## src/rtl/ec_fp_mult_mod_serial_pkg.sv

```systemverilog
// rtl/ec_fp_mult_mod_serial_pkg.sv - shared field constants and FSM state type for the serial Fp multiplier
package ec_fp_mult_mod_serial_pkg;

    localparam int EC_DAT_BITS = 256;
    localparam int EC_CTL_BITS = 8;

    // secp256k1 field prime: 2^256 - 2^32 - 977
    localparam logic [255:0] SECP256K1_P =
        256'hFFFFFFFF_FFFFFFFF_FFFFFFFF_FFFFFFFF_FFFFFFFF_FFFFFFFF_FFFFFFFE_FFFFFC2F;

    typedef enum logic [1:0] {
        ST_IDLE = 2'd0,
        ST_CALC = 2'd1,
        ST_DONE = 2'd2
    } mult_state_e;

    typedef struct packed {
        logic sop;
        logic eop;
        logic err;
    } stream_flags_t;

    function automatic stream_flags_t single_beat_flags(input logic err);
        stream_flags_t f;
        f.sop = 1'b1;
        f.eop = 1'b1;
        f.err = err;
        return f;
    endfunction

endpackage

```

## src/rtl/ec_fp_mult_mod_serial_if.sv

```systemverilog
// rtl/ec_fp_mult_mod_serial_if.sv - valid/ready stream interface carrying data, ctl tag and framing flags
interface if_axi_stream
    import ec_fp_mult_mod_serial_pkg::*;
#(
    parameter int DAT_BITS = EC_DAT_BITS,
    parameter int CTL_BITS = EC_CTL_BITS,
    parameter int MOD_BITS = 1
);
    logic                val;
    logic                rdy;
    logic                sop;
    logic                eop;
    logic                err;
    logic [DAT_BITS-1:0] dat;
    logic [CTL_BITS-1:0] ctl;
    logic [MOD_BITS-1:0] mod;

    modport source (output val, sop, eop, err, dat, ctl, mod, input rdy);
    modport sink   (input val, sop, eop, err, dat, ctl, mod, output rdy);
    modport master (output val, sop, eop, err, dat, ctl, mod, input rdy);
    modport slave  (input val, sop, eop, err, dat, ctl, mod, output rdy);

endinterface

```

## src/rtl/ec_fp_mult_mod_serial_dbl_add.sv

```systemverilog
// rtl/ec_fp_mult_mod_serial_dbl_add.sv - one MSB-first step of modular multiply: acc = 2*acc (+a) mod p
module ec_fp_mod_dbl_add #(
    parameter int DAT_BITS = 256
) (
    input  logic [DAT_BITS-1:0] acc,
    input  logic [DAT_BITS-1:0] a,
    input  logic                b_bit,
    input  logic [DAT_BITS-1:0] p,
    output logic [DAT_BITS-1:0] acc_nxt
);
    logic [DAT_BITS:0] p_ext;
    logic [DAT_BITS:0] dbl;
    logic [DAT_BITS:0] dbl_red;
    logic [DAT_BITS:0] sum;
    logic [DAT_BITS:0] sum_red;
    logic              unused_msb;

    // acc and a are both < p, so one conditional subtract after each operation keeps the result < p
    always_comb begin
        p_ext   = {1'b0, p};
        dbl     = {acc, 1'b0};
        dbl_red = (dbl >= p_ext) ? (dbl - p_ext) : dbl;
        sum     = b_bit ? (dbl_red + {1'b0, a}) : dbl_red;
        sum_red = (sum >= p_ext) ? (sum - p_ext) : sum;
    end

    assign acc_nxt    = sum_red[DAT_BITS-1:0];
    assign unused_msb = sum_red[DAT_BITS];

endmodule

```

## src/rtl/ec_fp_mult_mod_serial.sv

```systemverilog
// rtl/ec_fp_mult_mod_serial.sv - single-slot bit-serial (a*b) mod P responder with tag echo
module ec_fp_mult_mod_serial
    import ec_fp_mult_mod_serial_pkg::*;
#(
    parameter int                  DAT_BITS = EC_DAT_BITS,
    parameter logic [DAT_BITS-1:0] P        = DAT_BITS'(SECP256K1_P),
    parameter int                  CTL_BITS = EC_CTL_BITS
) (
    input  logic          i_clk,
    input  logic          i_rst,
    if_axi_stream.sink    i_mul_if,
    if_axi_stream.source  o_mul_if
);
    localparam int                  CNT_BITS = (DAT_BITS > 1) ? $clog2(DAT_BITS) : 1;
    localparam logic [CNT_BITS-1:0] CNT_LAST = CNT_BITS'(DAT_BITS - 1);

    mult_state_e         state_q, state_d;
    logic [DAT_BITS-1:0] a_q, a_d;
    logic [DAT_BITS-1:0] b_q, b_d;
    logic [DAT_BITS-1:0] acc_q, acc_d;
    logic [CNT_BITS-1:0] cnt_q, cnt_d;
    logic [CTL_BITS-1:0] ctl_q, ctl_d;
    logic                err_q, err_d;
    logic                in_rdy_q, in_rdy_d;
    logic                out_val_q, out_val_d;

    logic [DAT_BITS-1:0] req_a;
    logic [DAT_BITS-1:0] req_b;
    logic                op_bad;
    logic [DAT_BITS-1:0] step_acc;
    stream_flags_t       out_flags;
    logic                unused_ok;

    assign req_a  = i_mul_if.dat[0 +: DAT_BITS];
    assign req_b  = i_mul_if.dat[DAT_BITS +: DAT_BITS];
    assign op_bad = (req_a >= P) || (req_b >= P);

    ec_fp_mod_dbl_add #(
        .DAT_BITS (DAT_BITS)
    ) u_step (
        .acc     (acc_q),
        .a       (a_q),
        .b_bit   (b_q[cnt_q]),
        .p       (P),
        .acc_nxt (step_acc)
    );

    always_ff @(posedge i_clk) begin
        if (i_rst) begin
            state_q   <= ST_IDLE;
            a_q       <= '0;
            b_q       <= '0;
            acc_q     <= '0;
            cnt_q     <= '0;
            ctl_q     <= '0;
            err_q     <= 1'b0;
            in_rdy_q  <= 1'b0;
            out_val_q <= 1'b0;
        end else begin
            state_q   <= state_d;
            a_q       <= a_d;
            b_q       <= b_d;
            acc_q     <= acc_d;
            cnt_q     <= cnt_d;
            ctl_q     <= ctl_d;
            err_q     <= err_d;
            in_rdy_q  <= in_rdy_d;
            out_val_q <= out_val_d;
        end
    end

    always_comb begin
        state_d   = state_q;
        a_d       = a_q;
        b_d       = b_q;
        acc_d     = acc_q;
        cnt_d     = cnt_q;
        ctl_d     = ctl_q;
        err_d     = err_q;
        in_rdy_d  = in_rdy_q;
        out_val_d = out_val_q;

        case (state_q)
            ST_IDLE: begin
                in_rdy_d = 1'b1;
                if (i_mul_if.val && in_rdy_q) begin
                    a_d      = req_a;
                    b_d      = req_b;
                    ctl_d    = i_mul_if.ctl;
                    acc_d    = '0;
                    cnt_d    = CNT_LAST;
                    in_rdy_d = 1'b0;
                    err_d    = op_bad;
                    // unreduced operands bypass the datapath and report an error with dat=0
                    state_d  = op_bad ? ST_DONE : ST_CALC;
                end
            end
            ST_CALC: begin
                acc_d = step_acc;
                if (cnt_q == '0) begin
                    state_d = ST_DONE;
                end else begin
                    cnt_d = cnt_q - CNT_BITS'(1);
                end
            end
            ST_DONE: begin
                out_val_d = 1'b1;
                if (out_val_q && o_mul_if.rdy) begin
                    out_val_d = 1'b0;
                    in_rdy_d  = 1'b1;
                    state_d   = ST_IDLE;
                end
            end
            default: begin
                state_d = ST_IDLE;
            end
        endcase
    end

    assign out_flags     = single_beat_flags(err_q);
    assign i_mul_if.rdy  = in_rdy_q;
    assign o_mul_if.val  = out_val_q;
    assign o_mul_if.dat  = acc_q;
    assign o_mul_if.ctl  = ctl_q;
    assign o_mul_if.err  = out_flags.err;
    assign o_mul_if.sop  = out_flags.sop;
    assign o_mul_if.eop  = out_flags.eop;
    assign o_mul_if.mod  = '0;

    assign unused_ok = &{1'b0, i_mul_if.sop, i_mul_if.eop, i_mul_if.err, i_mul_if.mod};

endmodule
```

## src/flat_wrapper.sv

```systemverilog
// flat-port wrapper written by rule: the top's interface ports become plain ports
module ec_fp_mult_mod_serial_flat import ec_fp_mult_mod_serial_pkg::*;
#(
    parameter int                  DAT_BITS = EC_DAT_BITS,
    parameter logic [DAT_BITS-1:0] P        = DAT_BITS'(SECP256K1_P),
    parameter int                  CTL_BITS = EC_CTL_BITS
)
  (i_clk, i_rst, i_mul_if_val, i_mul_if_sop, i_mul_if_eop, i_mul_if_err, i_mul_if_dat, i_mul_if_ctl, i_mul_if_mod, i_mul_if_rdy, o_mul_if_val, o_mul_if_sop, o_mul_if_eop, o_mul_if_err, o_mul_if_dat, o_mul_if_ctl, o_mul_if_mod, o_mul_if_rdy);
  if_axi_stream #(.DAT_BITS(DAT_BITS), .CTL_BITS(CTL_BITS)) i_mul_if_i ();
  if_axi_stream #(.DAT_BITS(DAT_BITS), .CTL_BITS(CTL_BITS)) o_mul_if_i ();
  input  logic i_clk;
  input  logic i_rst;
  input wire logic [$bits(i_mul_if_i.val)-1:0] i_mul_if_val;
  input wire logic [$bits(i_mul_if_i.sop)-1:0] i_mul_if_sop;
  input wire logic [$bits(i_mul_if_i.eop)-1:0] i_mul_if_eop;
  input wire logic [$bits(i_mul_if_i.err)-1:0] i_mul_if_err;
  input wire logic [$bits(i_mul_if_i.dat)-1:0] i_mul_if_dat;
  input wire logic [$bits(i_mul_if_i.ctl)-1:0] i_mul_if_ctl;
  input wire logic [$bits(i_mul_if_i.mod)-1:0] i_mul_if_mod;
  output wire logic [$bits(i_mul_if_i.rdy)-1:0] i_mul_if_rdy;
  output wire logic [$bits(o_mul_if_i.val)-1:0] o_mul_if_val;
  output wire logic [$bits(o_mul_if_i.sop)-1:0] o_mul_if_sop;
  output wire logic [$bits(o_mul_if_i.eop)-1:0] o_mul_if_eop;
  output wire logic [$bits(o_mul_if_i.err)-1:0] o_mul_if_err;
  output wire logic [$bits(o_mul_if_i.dat)-1:0] o_mul_if_dat;
  output wire logic [$bits(o_mul_if_i.ctl)-1:0] o_mul_if_ctl;
  output wire logic [$bits(o_mul_if_i.mod)-1:0] o_mul_if_mod;
  input wire logic [$bits(o_mul_if_i.rdy)-1:0] o_mul_if_rdy;
  assign i_mul_if_i.val = i_mul_if_val;
  assign i_mul_if_i.sop = i_mul_if_sop;
  assign i_mul_if_i.eop = i_mul_if_eop;
  assign i_mul_if_i.err = i_mul_if_err;
  assign i_mul_if_i.dat = i_mul_if_dat;
  assign i_mul_if_i.ctl = i_mul_if_ctl;
  assign i_mul_if_i.mod = i_mul_if_mod;
  assign i_mul_if_rdy = i_mul_if_i.rdy;
  assign o_mul_if_val = o_mul_if_i.val;
  assign o_mul_if_sop = o_mul_if_i.sop;
  assign o_mul_if_eop = o_mul_if_i.eop;
  assign o_mul_if_err = o_mul_if_i.err;
  assign o_mul_if_dat = o_mul_if_i.dat;
  assign o_mul_if_ctl = o_mul_if_i.ctl;
  assign o_mul_if_mod = o_mul_if_i.mod;
  assign o_mul_if_i.rdy = o_mul_if_rdy;
  ec_fp_mult_mod_serial #(.DAT_BITS(DAT_BITS), .P(P), .CTL_BITS(CTL_BITS)) u_core (.i_clk(i_clk), .i_rst(i_rst), .i_mul_if(i_mul_if_i), .o_mul_if(o_mul_if_i));
endmodule
```

## config.mk

```make
export PLATFORM = ihp-sg13g2
export DESIGN_NAME = ec_fp_mult_mod_serial_flat
export DESIGN_NICKNAME = d
export VERILOG_FILES = /design/src/rtl/ec_fp_mult_mod_serial_pkg.sv /design/src/rtl/ec_fp_mult_mod_serial_if.sv /design/src/rtl/ec_fp_mult_mod_serial_dbl_add.sv /design/src/rtl/ec_fp_mult_mod_serial.sv /design/src/flat_wrapper.sv
export SDC_FILE = /design/constraint.sdc
export NUM_CORES = 1
export LEC_CHECK = 0
export BUFFER_PORTS_ARGS = -buffer_cell sg13g2_buf_1
export CAP_MARGIN = 20
export CELL_PAD_IN_SITES_DETAIL_PLACEMENT = 1
export CELL_PAD_IN_SITES_GLOBAL_PLACEMENT = 2
export CORE_MARGIN = 25
export CORE_UTILIZATION = 10
export CTS_BUF_LIST = sg13g2_buf_4 sg13g2_buf_8
export DETAILED_ROUTE_END_ITERATION = 8
export GPL_ROUTABILITY_DRIVEN = 0
export PLACE_DENSITY_LB_ADDON = 0.25
export SETUP_SLACK_MARGIN = 0.15
export SLEW_MARGIN = 10
export SYNTH_ARGS = -nofsm -noshare
export SYNTH_HDL_FRONTEND = slang
export SYNTH_SLANG_ARGS = --single-unit
```

## constraint.sdc

```tcl
create_clock -name i_clk -period 1.2 [get_ports i_clk]
set_input_delay 0.18 -clock i_clk [delete_from_list [all_inputs] [get_ports i_clk]]
set_output_delay 0.18 -clock i_clk [all_outputs]
set_load 0.005 [all_outputs]
```

==> reports/qor.csv <==
stage,metric,value,unit
worst_hold_path,critical hold path startpoint,i_rst,
floorplanning,Tap Count,0,
synthesis,Syn Inst Count,302,
worst_setup_path,Worst Reg-to-Reg Cells,5,
clocking,post-CTS sizing,0,
synthesis,Syn Area/Cell,9.34,um^2
cells_and_area,ant diodes,0,
synthesis,sequential-to-total area share from yosys stat,20.8,%
timing,Period minus WS final,0.855,ns
route,DRC Markers,0,
timing,Worst Skew,0.00174,ns
synthesis,largest family of logic cells by synthesized area,buffers and inverters,
worst_hold_path,hold endpoint,u_core.o_mul_if.ctl[1],
grt,grt ovf,0,
timing,Worst-Margin Slew,0.164,ns
floorplanning,Total Die Area,47500,um^2
synthesis,#FFs+latches synth,12,
synthesis,simple-gate share of the synthesized area,4.95,%
pwr,switching pwr,293,uW
clocking,Clock H-tree levels,1,
synthesis,post-synthesis compound-gate area fraction,0.965,%
worst_setup_path,flop-to-flop setup slack,0.34,ns
clocking,CTS Buf Count,3,
synthesis,XOR/XNOR share of the synthesized area,0,%
grt,number of global-route vias before repair,1088,
floorplanning,core area,27900,um^2
worst_setup_path,reg-to-reg startpoint,u_core.state_q[1],
worst_hold_path,hold depth,2,
floorplanning,floorplan row count,44,
worst_hold_path,HP Class,primary input to flop,
grt,global-route usage over all layers,2.92,%
timing,Max Freq,1170,MHz
synthesis,post-synthesis mux area share,5.14,%
worst_setup_path,crit end category,flop,
clocking,# Post-CTS Setup Buffers,0,
worst_setup_path,Critical Path AT,0.87,ns
route,final WL,11200,um
grt,antenna violations before repair,0,
clocking,worst-skew pair later-pin latency,0.13,ns
run_status,status,"finished, final reports clean",
synthesis,Synth area leader,buf_1,
pwr,sequential share of power,53.0,%
worst_setup_path,Worst path max stage delay,0.20,ns
cells_and_area,Seq. cell area,588,um^2
pwr,Logic pwr share,21.0,%
worst_setup_path,critical path's slowest cell,dfrbpq_1,
synthesis,Ys Warns,1,
worst_setup_path,startpoint types,flop,
clocking,Worst-path clk slew,0.03,ns
pwr,Power Total,1.10,mW
clocking,Longest Clk Path Bufs,2,
pwr,maximum vdd drop,1.04,mV
pwr,pwr dens,351,nW/um^2
timing,Setup Viol. Count Final,0,
synthesis,synth top area cells,"buf_1 (67%), dfrbpq_1 (21%), mux2_1 (5.1%)",
clocking,cts-stage hold buffer count,0,
timing,Final Cycle Share,71.3,%
flow_run,Max-cap violations,0,
pwr,Switching Fraction,26.6,%
grt,first-pass GRT wire length,13700,um
route,DRT antenna net count,0,
pwr,clock share of power,26.0,%
route,Vias/cell,2.62,
route,Avg WL per Cell,33.3,um
timing,Final Hold Vio Count,0,
cells_and_area,Synth-to-Final Area Change,11.0,%
timing,pins over their fanout limit,0,
timing,RSZ-0062 raised after global routing,false,
route,drt initial violations,53,
cells_and_area,multi-input logic area,312,um^2
pwr,Lkg Pwr,1500,nW
timing,Final Slew Violations,0,
floorplanning,# IOs,542,
floorplanning,Initial Utilization,10.1,%
timing,relative slew slack,93.4,%
placed_design,post-DP HPWL,10800,um
worst_setup_path,critical path class,flop to flop,
synthesis,Netlist cell types,13,
worst_setup_path,CP cell instances,"nand3b_1, buf_4, buf_1, nor2b_1, and2_1",
worst_setup_path,Crit Path Max Fanout,8,
synthesis,mapped cell area,2820,um^2
grt,largest net degree at the start of global routing,9,
worst_setup_path,reg2reg end,u_core.i_mul_if.rdy,
placed_design,port bufs,22,
cells_and_area,NumNets Final,612,
route,routed via count,885,
clocking,CTS Root Buffer Type,buf_8,
floorplanning,die width,218,um
pwr,Int Pwr,805,uW
timing,Final TNS setup,0,ns
clocking,Clock Sinks,12,
cells_and_area,share of layout cells above drive strength 1,1.18,%
synthesis,Synth top area share,66.9,%
route,drt first pass iters,4,
floorplanning,chip height,218,um
cells_and_area,fillers,2265,
clocking,CTS tree,done,
worst_setup_path,WP data required,1.21,ns
==> layout by cell type, fill, tap and decap left out, drive strengths merged, types with 2 or more instances in the layout <==
master / instances
tiehi: 14
a21oi: 3
dfrbpq: 12
buf: 28
nand2: 2
nor2b: 9
mux2: 8
tielo: 257
nand3b: 2
==> worst max path at each step <==
stage                                 start                endpoint  cells after the start
final                     u_core.state_q[1]     u_core.i_mul_if.rdy                      5
after global routing      u_core.state_q[1]     u_core.i_mul_if.rdy                      5
after CTS                 u_core.state_q[1]     u_core.i_mul_if.rdy                      5
after detailed placement       i_mul_if_val     u_core.i_mul_if.rdy                      6
after global placement         i_mul_if_val     u_core.i_mul_if.rdy                      6
after floorplan           u_core.state_q[1]  u_core.o_mul_if.ctl[0]                      4
==> registers in the layout, indices dropped and copies added (netlist names) <==
register	flops
u_core.o_mul_if.val	1
u_core.o_mul_if.err	1
u_core.i_mul_if.rdy	1
u_core.o_mul_if.ctl	8
u_core.state_q	1
==> area by class of cell <==
cell class              count  area share, %
tie cells                 271           62.8
flip-flops and latches     12           18.8
multi-input cells          26           9.97
repair buffers             25           6.03
clock buffers               3           2.26
inverters                   1          0.174
==> metrics by stage <==
step | hold WS, ns | worst slack [ns] | instances | util, % | cell area [um^2]
global route | 0.291 | 0.259 | 338 | 11.2 | 3130
floorplan | 0.233 | 0.434 | 571 | - | 4770
finish | 0.251 | 0.345 | 338 | 11.2 | 3130
global placement | 0.286 | 0.302 | 335 | 11.0 | 3060
CTS | 0.268 | 0.326 | 338 | 11.2 | 3130
detailed placement | 0.291 | 0.307 | 335 | 11.0 | 3060
==> power groups by stage <==
stage                     Clock, mW  Combinational (mW)  Sequential [mW]
after detailed placement          0               0.164            0.589
after CTS                     0.295               0.164            0.584
final                         0.286               0.231            0.583
after global placement            0               0.164            0.588
after global routing          0.312               0.278            0.585
after floorplan                   0               0.289            0.585
==> cell usage after synthesis <==
library cell	count
mux2_1	8
buf_1	260
and2_1	1
tiehi	1
dfrbpq_1	12
a21oi_1	3
inv_1	1
nor2b_1	9
nand3b_1	2
tielo	1
nand2b_1	1
buf_4	1
nand2_1	2
==> cells by family (layout without fill, tap and decap cells) <==
| kind of cell | count (synthesis) | in the layout |
|---|---|---|
| simple gates | 15 | 15 |
| buf+inv | 262 | 29 |
| flops | 12 | 12 |
| compound gates | 3 | 3 |
| other cells | 2 | 271 |
| mux | 8 | 8 |
==> critical path, delay by kind of cell (launching register included) <==
family	cells	cell delay (ns)
AND/OR/NAND/NOR	3	0.29
buffers and inverters	2	0.24
flip-flops	1	0.20
==> metal layers <==
layer	share of wire, %	routed length (um)	track usage (%)
Metal5	0	0	0
Metal3	65	7300	6.57
Metal2	35	3950	4.84
Metal4	0.0089	1	0
Note: power is estimated with default switching activity, not from simulation.
